File: src/rtl/hvl_pkg.sv
// hvl_pkg: phase encoding, bus widths and core flag bit positions for the Hovalaag I/O sequencer
package hvl_pkg;
    localparam int WORD_W = 12;
    localparam int INSTR_W = 32;
    localparam int CONSUME_BIT = 1;
    localparam int STROBE_BIT = 0;
    typedef enum logic [2:0] {IDLE, P0, P1, P2, P3} phase_t;
endpackage

File: src/rtl/hvl_sync_fifo.sv
// hvl_sync_fifo: single-clock FIFO whose head reads as zero when empty; a push into a full FIFO lands if a pop happens that cycle
module hvl_sync_fifo #(
    parameter int WIDTH = 12,
    parameter int DEPTH = 4
) (
    input  logic                     clk,
    input  logic                     rst,
    input  logic                     push,
    input  logic                     pop,
    input  logic [WIDTH-1:0]         din,
    output logic [WIDTH-1:0]         head,
    output logic                     full,
    output logic                     empty,
    output logic [$clog2(DEPTH):0]   count
);
    localparam int AW = $clog2(DEPTH);
    localparam int CW = AW + 1;
    logic [WIDTH-1:0] mem [DEPTH];
    logic [AW-1:0] wr_ptr, rd_ptr;
    logic do_push, do_pop;
    assign empty = count == '0;
    assign full = count == CW'(DEPTH);
    assign do_pop = pop && !empty;
    assign do_push = push && (!full || do_pop);
    assign head = empty ? '0 : mem[rd_ptr];
    always_ff @(posedge clk) begin
        if (do_push && !rst)
            mem[wr_ptr] <= din;
    end
    always_ff @(posedge clk) begin
        if (rst) begin
            wr_ptr <= '0;
            rd_ptr <= '0;
            count <= '0;
        end else begin
            wr_ptr <= do_push ? wr_ptr + 1'b1 : wr_ptr;
            rd_ptr <= do_pop ? rd_ptr + 1'b1 : rd_ptr;
            count <= count + CW'(do_push) - CW'(do_pop);
        end
    end
endmodule

File: src/rtl/hvl_io_sequencer.sv
// hvl_io_sequencer: streams instruction words and IN values onto the core bus in a 4-phase slot and buffers OUT values
module hvl_io_sequencer
    import hvl_pkg::*;
#(
    parameter int IN_DEPTH = 4,
    parameter int OUT_DEPTH = 4
) (
    input  logic               clk,
    input  logic               rst,
    input  logic [INSTR_W-1:0] instr_data,
    input  logic               instr_valid,
    output logic               instr_ready,
    input  logic [WORD_W-1:0]  in_data,
    input  logic               in_valid,
    output logic               in_ready,
    output logic [WORD_W-1:0]  out_data,
    output logic               out_valid,
    input  logic               out_ready,
    output logic               core_ena,
    output logic [WORD_W-1:0]  core_din,
    input  logic [WORD_W-1:0]  core_dout,
    input  logic               clr_sticky,
    output logic               busy,
    output logic               in_underflow,
    output logic               out_overflow
);
    phase_t state, state_d;
    logic [INSTR_W-1:WORD_W] instr_q;
    logic consume_q, strobe_q;
    logic [WORD_W-1:0] din_d, in_head;
    logic in_full, in_empty, out_full, out_empty;
    logic [$clog2(IN_DEPTH):0] in_count;
    logic [$clog2(OUT_DEPTH):0] out_count;
    logic accept, in_push, in_pop, out_push, out_pop, slot, underflow_set, overflow_set;
    assign instr_ready = !rst && (state == IDLE || state == P3);
    assign accept = instr_valid && instr_ready;
    assign in_ready = !rst && !in_full;
    assign in_push = in_valid && in_ready;
    assign out_valid = out_count != '0;
    assign out_pop = out_ready && !out_empty;
    assign slot = state == P3;
    assign in_pop = slot && consume_q && !in_empty;
    assign underflow_set = slot && consume_q && in_empty;
    assign out_push = slot && strobe_q;
    assign overflow_set = out_push && out_full && !out_pop;
    assign busy = core_ena;
    always_comb begin
        state_d = state;
        din_d = '0;
        case (state)
            IDLE, P3: state_d = accept ? P0 : IDLE;
            P0:       state_d = P1;
            P1:       state_d = P2;
            P2:       state_d = P3;
            default:  state_d = IDLE;
        endcase
        // core_din is registered, so the P3 value must see an IN word arriving during P2
        case (state_d)
            P0:      din_d = instr_data[WORD_W-1:0];
            P1:      din_d = instr_q[2*WORD_W-1:WORD_W];
            P2:      din_d = WORD_W'(instr_q[INSTR_W-1:2*WORD_W]);
            P3:      din_d = (in_count == '0 && in_push) ? in_data : in_head;
            default: din_d = '0;
        endcase
    end
    always_ff @(posedge clk) begin
        if (rst) begin
            state <= IDLE;
            instr_q <= '0;
            consume_q <= 1'b0;
            strobe_q <= 1'b0;
            core_ena <= 1'b0;
            core_din <= '0;
            in_underflow <= 1'b0;
            out_overflow <= 1'b0;
        end else begin
            state <= state_d;
            core_ena <= state_d != IDLE;
            core_din <= din_d;
            instr_q <= accept ? instr_data[INSTR_W-1:WORD_W] : instr_q;
            consume_q <= (state == P2) ? core_dout[CONSUME_BIT] : consume_q;
            strobe_q <= (state == P2) ? core_dout[STROBE_BIT] : strobe_q;
            in_underflow <= underflow_set || (in_underflow && !clr_sticky);
            out_overflow <= overflow_set || (out_overflow && !clr_sticky);
        end
    end
    hvl_sync_fifo #(.WIDTH(WORD_W), .DEPTH(IN_DEPTH)) u_in_fifo (
        .clk(clk),
        .rst(rst),
        .push(in_push),
        .pop(in_pop),
        .din(in_data),
        .head(in_head),
        .full(in_full),
        .empty(in_empty),
        .count(in_count)
    );
    hvl_sync_fifo #(.WIDTH(WORD_W), .DEPTH(OUT_DEPTH)) u_out_fifo (
        .clk(clk),
        .rst(rst),
        .push(out_push),
        .pop(out_pop),
        .din(core_dout),
        .head(out_data),
        .full(out_full),
        .empty(out_empty),
        .count(out_count)
    );
endmodule
File: config.mk
export PLATFORM = asap7
export DESIGN_NAME = hvl_io_sequencer
export DESIGN_NICKNAME = d
export VERILOG_FILES = /design/src/rtl/hvl_pkg.sv /design/src/rtl/hvl_sync_fifo.sv /design/src/rtl/hvl_io_sequencer.sv
export SDC_FILE = /design/constraint.sdc
export NUM_CORES = 1
export LEC_CHECK = 0
export BUFFER_PORTS_ARGS = -buffer_cell BUFx2_ASAP7_75t_R
export CAP_MARGIN = 0
export CORE_ASPECT_RATIO = 1.25
export CORE_UTILIZATION = 40
export CORNER = BC
export DETAILED_ROUTE_END_ITERATION = 10
export PLACE_DENSITY = 0.59
export REMOVE_ABC_BUFFERS = 1
export SYNTH_ARGS = -nofsm -noshare
export SYNTH_HDL_FRONTEND = slang
export SYNTH_SLANG_ARGS = --single-unit
File: constraint.sdc
# times in ps, capacitances in fF
create_clock -name clk -period 365 [get_ports clk]
set_clock_uncertainty 15 [all_clocks]
set_input_delay 18.25 -clock clk [delete_from_list [all_inputs] [get_ports clk]]
set_output_delay 18.25 -clock clk [all_outputs]
set_load 5 [all_outputs]
==> out/qor.yml, run 1 <==
worstPathCellList: "BUFx6f, NAND2x1, OA211x2, OA21x2, BUFx2"
ff2ff_setup_slack_ps: 85
p_int_mw: 1.37
cts_buffers: 17
grt.total_usage: 0.0843
critical_path.max_fanout: 21
port_buffers: 92
viasPerCell: 6.24
routedWlPerCell_um: 1.77
cp.required_ps: 332
ir_worst_vdd_v: 0.00405
final_util: 0.531
rsz0062_at_grt: "false"
switchingPower_mw: 0.433
routed-via-count: 7902
setup_tns_ps: 0
period_needed_ps: 294
worst_pin_slew_ps: 158
holdPathStages: 6
crit_type: "flop to output pin"
min_to: "instr_q[20]"
critPathLaunchType: "flop"
drv_cap: 0
fmax_mhz: 3410
yosys.area.top_type_share: 0.439
insertion_delay_ps: 62
drive_gt1_frac: 0.491
clock_path_buffers: 2
core_region_area_sq_um: 250
htree_num_levels: 4
finalHoldViolations: 0
critPathSlowestCell: "DFFHQNx1"
synth_cells: 814
path_clk_slew_ps: 13
placementRows: 65
io_pins: 93
die_area_sq_um: 324
fin_nets: 1189
root_buffer: "BUFx4"
p_leak_nw: 88.9
synth_seq_cells: 154
syn-cell-area_sq_um: 102
worst-endpoint-arrival_ps: 260
cp_num_buf_inv: 2
routed_wl_mm: 2.25
synthTopCellsByArea: "DFFHQNx1 (44%), AO21x1 (8.6%), NAND2x1 (6.2%)"
die_h_um: 19.9
slew_viol_final: 0
hpwlAfterDp_mm: 1.39
rr_worst_depth: 7
grt_max_degree: 49
diodes: 0
yosysWarnings: 1
p_per_area_nw_per_um2: 13600
grt_pass1_vias: 7435
setup_viol: 0
cts_setup_buffers: 0
drc: 0
ant_nets: 0
yosysTopAreaCell: "DFFHQNx1"
comb_power_share: 0.186
min-delay-start: "instr_data[20]"
max_stage_delay_ps: 83
dieWidth_um: 16.3
r2r-start: "u_in_fifo.count[1]"
initial_utilization: 0.409
grt_overflow_total: 0
reg2reg_to: "u_in_fifo.mem[2][1]"
synth_cell_types: 32
place_congestion: 0.537
hold_class: "input pin to flop"
yosysSeqAreaShare: 0.439
timing.critical_path.to_type: "output pin"
cts_sinks: 154
cts_tree: "done"
period_share: 0.804
switching_share: 0.240
status: "complete, no violations"
drtIter0Drc: 142
grt_pass1_wl_mm: 3.49
relSlewSlack: 0.506
p_seq_frac: 0.449
syn_avg_cell_area_sq_um: 0.126
p_clk_frac: 0.365
first_pass_iters: 4
crit_family: "flip-flops"
syn2layout_area_growth_pct: 29.8
==> timing repair <==
| item | in CTS | in global routing |
|---|---|---|
| setup endpoints to repair | 0 | 0 |
| resized for setup | 0 | 0 |
| endpoints found under the hold margin | 152 | 29 |
| hold buffers | 206 | 39 |
==> power by group through the flow <==
stage | Combinational [mW] | Clock, mW | Sequential, mW
floorplan | 0.211 | 0 | 0.825
detailed placement | 0.261 | 0 | 0.829
global route | 0.351 | 0.686 | 0.812
finish | 0.335 | 0.659 | 0.809
CTS | 0.325 | 0.667 | 0.809
global placement | 0.260 | 0 | 0.830
==> synth_stat cells <==
cell,number
BUFx3,4
AOI211x1,1
XNOR2x2,6
AO21x2,6
FAx1,1
OA21x2,60
OA211x2,51
AND3x1,27
AND4x1,7
BUFx4f,1
OR5x1,4
AO21x1,101
OR2x2,3
NAND2x2,1
NOR2x1,49
AND2x2,35
INVx1,121
AND5x1,4
XOR2x2,4
OR4x1,1
AO222x2,12
OR3x1,27
OAI21x1,2
DFFHQNx1,154
NAND3x1,2
AOI21x1,1
BUFx6f,5
OAI22x1,2
NOR3x1,2
BUFx2,46
INVx2,1
NAND2x1,73
==> kinds of logic after synthesis <==
group / Yosys count / share of synthesized area
and+or+nand+nor: 235 / 0.208
AOI/OAI and AO/OA: 236 / 0.239
xor gates and xnor gates: 10 / 0.0157
buffers and inverters: 178 / 0.0968
adders and majority gates: 1 / 0.00200
DFF: 154 / 0.439
==> sequential cells by signal (all words and copies together), names as in the netlist, 2 cells and up, named ones only <==
signal	count
u_in_fifo.mem	48
u_out_fifo.mem	48
instr_q	20
core_din	12
state	3
u_in_fifo.count	3
u_out_fifo.count	3
u_in_fifo.rd_ptr	2
u_in_fifo.wr_ptr	2
u_out_fifo.rd_ptr	2
u_out_fifo.wr_ptr	2
==> placed cells by master, fill, tap and decap left out, drive strengths merged <==
master  instances
OAI21           2
OA211          51
INV           125
OR5             4
NOR2           49
XNOR2           6
FA              1
BUF           376
AOI211          1
OR4             1
OR3            27
NAND3           2
XOR2            4
NOR3            2
AO21          107
NAND2          74
AND5            4
AO222          12
OAI22           2
OR2             3
DFFHQN        154
OA21           60
AND2           35
AND3           27
AND4            7
AOI21           1
==> stage by stage <==
| stage | instance area, sq um | instances | power [mW] | setup slack, ps | hold WS [ps] |
|---|---|---|---|---|---|
| finish | 133 | 1267 | 1.80 | 71.4 | 2.40 |
| global route | 133 | 1267 | 1.85 | 59.4 | 0.792 |
| CTS | 130 | 1228 | 1.80 | 70.5 | -19.1 |
| detailed placement | 109 | 992 | 1.09 | 94.5 | 18.9 |
| global placement | 109 | 992 | 1.09 | 98.5 | 18.7 |
| floorplan | 97.8 | 758 | 1.04 | 100 | -0.742 |
==> area by class of cell <==
type / instances / area, sq um
Multi-Input combinational cell: 482 / 47.5
Tap cell: 130 / 3.79
Timing Repair Buffer: 349 / 25.7
Clock buffer: 27 / 5.39
Clock inverter: 3 / 0.219
Inverter: 122 / 5.35
Sequential cell: 154 / 44.9
Fill cell: 1337 / 117
==> tightest hold or removal path: cells and delay by family <==
family / cells / cell delay [ps]
buffers and inverters: 5 / 59
AOI/OAI and AO/OA: 1 / 14
==> how the worst max path moves through the flow <==
stage | from | to | slack (ps) | depth (start not counted)
floorplan | state[1] | core_din[0] | 100 | 4
global placement | u_in_fifo.count[1] | u_in_fifo.mem[2][7] | 99 | 5
detailed placement | u_in_fifo.count[1] | u_in_fifo.mem[2][7] | 95 | 5
CTS | flop | out_data[1] | 71 | 4
global route | flop | out_data[0] | 59 | 4
finish | flop | out_data[1] | 71 | 5
==> layer usage <==
metal | GRT usage | routed length, um | up-vias
M1 | - | - | 3319
M2 | 0.180 | 882 | 4215
M3 | 0.181 | 1140 | 307
M4 | 0.0234 | 156 | 61
M5 | 0.0223 | 67 | 0
M6 | 0 | 0 | 0
M7 | 0 | 0 | -
Power figures use the tool's default switching activity.
==> inputs of run 2 (changes only) <==
Clock period 365 ps to 280 ps, I/O delays scaled along.
==> run 2 against run 1 <==
Core utilization grew 1.0 points; via count rose by 2.9%; routed wire length up 0.80%; critical path type unchanged.
==> out/qor.yml, run 2 (synthesis gave the netlist of run 1 again) <==
status: "complete, no violations"
period_share: 0.945
diodes: 0
grt_max_degree: 53
final_util: 0.541
mostFrequentLayoutCells: "BUFx2 (369), DFFHQNx1 (154), INVx1 (121)"
first_pass_iters: 4
core_region_area_sq_um: 250
ant_nets: 0
p_leak_nw: 90.6
worst_pin_slew_ps: 112
initial_utilization: 0.409
cts_setup_buffers: 0
htree_num_levels: 4
relSlewSlack: 0.649
root_buffer: "BUFx4"
critPathSlowestCell: "DFFHQNx1"
cp.required_ps: 251
ir_worst_vdd_v: 0.00531
grt_pass1_wl_mm: 3.48
cp_num_buf_inv: 3
grt.total_usage: 0.0833
busiest_layer: "M3"
dieWidth_um: 16.3
setup_viol: 0
crit_path_start: "u_out_fifo.count[0]"
drtIter0Drc: 158
cts_hold_buf: 209
hpwlAfterDp_mm: 1.38
postCtsResizedCells: 0
die_h_um: 19.9
setup_tns_ps: 0
crit_family: "buffers and inverters"
timing.critical_path.to_type: "output pin"
placementRows: 65
dpl_cell_area_sq_um: 110
path_clk_slew_ps: 13
reg_top3: "u_in_fifo.mem (48), u_out_fifo.mem (48), instr_q (20)"
insertion_delay_ps: 63
ff2ff_setup_slack_ps: 35
fin_nets: 1227
max_stage_delay_ps: 55
final_common_cell: "BUFx2"
crit_type: "flop to output pin"
worstPathCellList: "INVx1, OR3x1, BUFx3, OA21x2, BUFx2"
cts_sinks: 154
use_m3: 0.181
use_m4: 0.0254
timing.final.ws_setup_ps: 15.3
hold_class: "input pin to flop"
routedWlPerCell_um: 1.73
routed_wl_mm: 2.26
routed-via-count: 8128
clock_path_buffers: 2
viasPerCell: 6.22
rsz0062_at_grt: "false"
finish.instance_area_sq_um: 135
period_needed_ps: 265
die_area_sq_um: 324
grt_overflow_total: 0
port_buffers: 92
place_congestion: 0.547
pre_cts_ws_ps: 32.1
syn2layout_area_growth_pct: 32.4
fmax_mhz: 3780
cts_tree: "done"
min-delay-start: "instr_valid"
io_pins: 93
finalHoldViolations: 0
r2r-start: "u_in_fifo.count[1]"
p_per_area_nw_per_um2: 16900
drv_cap: 0
worst-endpoint-arrival_ps: 236
slew_viol_final: 0
critical_path.max_fanout: 9
drive_gt1_frac: 0.508
grt_pass1_vias: 7444
drc: 0
p_total_mw: 2.28
grt_use_m2: 0.174
critPathLaunchType: "flop"
cts_buffers: 17
run 2: changes by cell type in the layout (fill, tap and decap cells not counted), moves of 3 or more:
cell    before  now
BUFx12       3    0
BUFx2      340  369
BUFx3       11   17
INVx3        3    6
INVx5        0    5
run 2: layout make-up:
cell class	instances	area (sq um)
Fill cell	1321	115
Multi-Input combinational cell	482	47.5
Sequential cell	154	44.9
Timing Repair Buffer	387	28.6
Inverter	122	5.35
Clock buffer	20	3.99
Tap cell	130	3.79
Clock inverter	12	1.27
run 2: worst register-to-register path, delay by kind of cell, from the launching register on:
kind / cells / stage delay [ps]
flops: 1 / 54
xor+xnor: 2 / 49
compound gates: 1 / 16
simple gates: 4 / 92
fa+ha+maj: 1 / 13
run 2: stage by stage:
step	cells	hold slack, ps
floorplan	758	-4.99
global placement	999	14.5
detailed placement	999	14.6
CTS	1240	-32.1
global route	1307	0.0880
finish	1307	2.05
run 2: power by group:
| group | switching [mW] | internal, mW |
|---|---|---|
| combinational | 0.180 | 0.274 |
| sequential | 0.0675 | 0.983 |
| clock | 0.356 | 0.425 |
| total | 0.603 | 1.68 |
run 2: worst paths after layout:
check,endpoint,cells past startpoint
min reg2reg,u_out_fifo.mem[3][2],2
max,out_data[1],5
max reg2reg,u_in_fifo.count[2],8
min,state[0],6
run 2: routing by layer:
metal  vias to the layer above  wire, um
M1                        3397         -
M5                           0        65
M4                          60       150
M6                           0         0
M2                        4351       882
M3                         320      1170
M7                           -         0
==> inputs of run 3 (changes only) <==
Settings changed: REMOVE_ABC_BUFFERS 1 to unset.
==> run 3 against run 2 <==
Critical path depth is the same; global-route usage grew 0.23 points; highest routed layer unchanged; via count fell by 1.4%; final area is 0.34% higher.
==> out/qor.yml, run 3 (synthesis gave the netlist of run 1 again) <==
p_per_area_nw_per_um2: 17500
reg_top3: "u_in_fifo.mem (48), u_out_fifo.mem (48), instr_q (20)"
drv_cap: 0
diodes: 0
m2_length_um: 868
mostFrequentLayoutCells: "BUFx2 (366), DFFHQNx1 (154), INVx1 (121)"
grt.total_usage: 0.0856
timing.critical_path.to_type: "output pin"
die_h_um: 19.9
m3_length_mm: 1.26
finalHoldViolations: 0
place_congestion: 0.530
first_pass_iters: 4
place_inst: 1002
initial_utilization: 0.409
cp_num_buf_inv: 2
grt_max_degree: 49
dieWidth_um: 16.3
fin_nets: 1227
worst_pin_slew_ps: 139
grt_overflow_total: 0
hold_class: "input pin to flop"
cts_buffers: 17
period_share: 0.937
syn-num-nets: 877
drtIter0Drc: 134
ant_nets: 0
status: "complete, no violations"
htree_num_levels: 4
max_stage_delay_ps: 44
die_area_sq_um: 324
postCtsResizedCells: 0
grt_pass1_wl_mm: 3.52
slew_viol_final: 0
io_pins: 93
p_leak_nw: 91.2
critPathSlowestCell: "BUFx3"
fmax_mhz: 3810
port_buffers: 92
setup_viol: 0
p_total_mw: 2.38
hpwlAfterDp_mm: 1.47
placementRows: 65
critPathLaunchType: "flop"
insertion_delay_ps: 63
routed-via-count: 8011
final_common_cell: "BUFx2"
relSlewSlack: 0.564
drc: 0
cts_sinks: 154
wl_m4_um: 131
critical_path.max_fanout: 48
root_buffer: "BUFx4"
syn2layout_area_growth_pct: 32.8
path_clk_slew_ps: 14
routedWlPerCell_um: 1.78
routed_wl_mm: 2.32
core_region_area_sq_um: 250
finish.instance_area_sq_um: 136
clock_path_buffers: 2
worstPathCellList: "BUFx3, NAND2x1, OA211x2, OA21x2, BUFx2"
cts_tree: "done"
dpl_cell_area_sq_um: 110
crit_type: "flop to output pin"
rsz0062_at_grt: "false"
setup_tns_ps: 0
crit_family: "buffers and inverters"
grt_pass1_vias: 7592
period_needed_ps: 262
viasPerCell: 6.14
final_cells: 1305
cp.required_ps: 251
ir_worst_vdd_v: 0.00524
drive_gt1_frac: 0.507
worst-endpoint-arrival_ps: 234
-- run 3: cell count changes in the layout (fill, tap and decap cells not counted) --
cell and delta:
BUFx12 +3, CKINVDCx5p33 -1, BUFx3 +4, BUFx2 -3, INVx3 -4, BUFx4f +4
BUFx24 +1, BUFx6f -1, INVx5 -5
-- run 3: worst min-delay path: cells and delay by family --
family | cells | cell delay [ps]
buffers and inverters | 3 | 39
AND/OR/NAND/NOR | 2 | 26
AO/OA/AOI/OAI | 1 | 12
-- run 3: layer usage --
metal,vias to the layer above,share of wire,GRT usage
M1,3395,-,-
M2,4281,0.37,0.170
M3,276,0.54,0.195
M4,59,0.056,0.0243
M5,0,0.026,0.0229
M6,0,0,0
M7,-,0,0
-- run 3: worst paths after layout --
check / from / end / slack, ps / depth (start not counted)
worst min register to register: u_out_fifo.mem[3][8] / u_out_fifo.mem[3][8] / 30 / 2
worst max register to register: u_in_fifo.count[1] / u_in_fifo.mem[1][11] / 32 / 8
worst min-delay path: instr_valid / state[0] / 1 / 6
worst max-delay path: flop / out_data[0] / 18 / 5
-- run 3: cell type report --
type                    instances  area (sq um)
fillers                      1333           114
multi-input cells             482          47.5
flip-flops and latches        154          44.9
repair buffers                387          28.6
clock buffers                  28          5.60
inverters                     122          5.35
well taps                     130          3.79
clock inverters                 2         0.146
-- run 3: where the power goes --
| group | internal [mW] | switching, mW |
|---|---|---|
| clock | 0.554 | 0.324 |
| combinational | 0.273 | 0.180 |
| sequential | 0.983 | 0.0675 |
-- run 3: stage by stage --
stage | worst slack [ps] | hold WS, ps | utilization
CTS | 17.7 | -34.7 | 0.524
floorplan | 21.6 | 2.58 | -
global placement | 33.6 | 14.4 | 0.441
finish | 17.5 | 1.27 | 0.543
detailed placement | 30.8 | 14.6 | 0.441
global route | 6.69 | 0.923 | 0.543
-- run 3: timing repair --
action                                  4_1_cts  5_1_grt
hold endpoints to repair                    154       39
setup buffers                                 0        0
hold buffers                                207       66
endpoints found under the setup margin        0        0
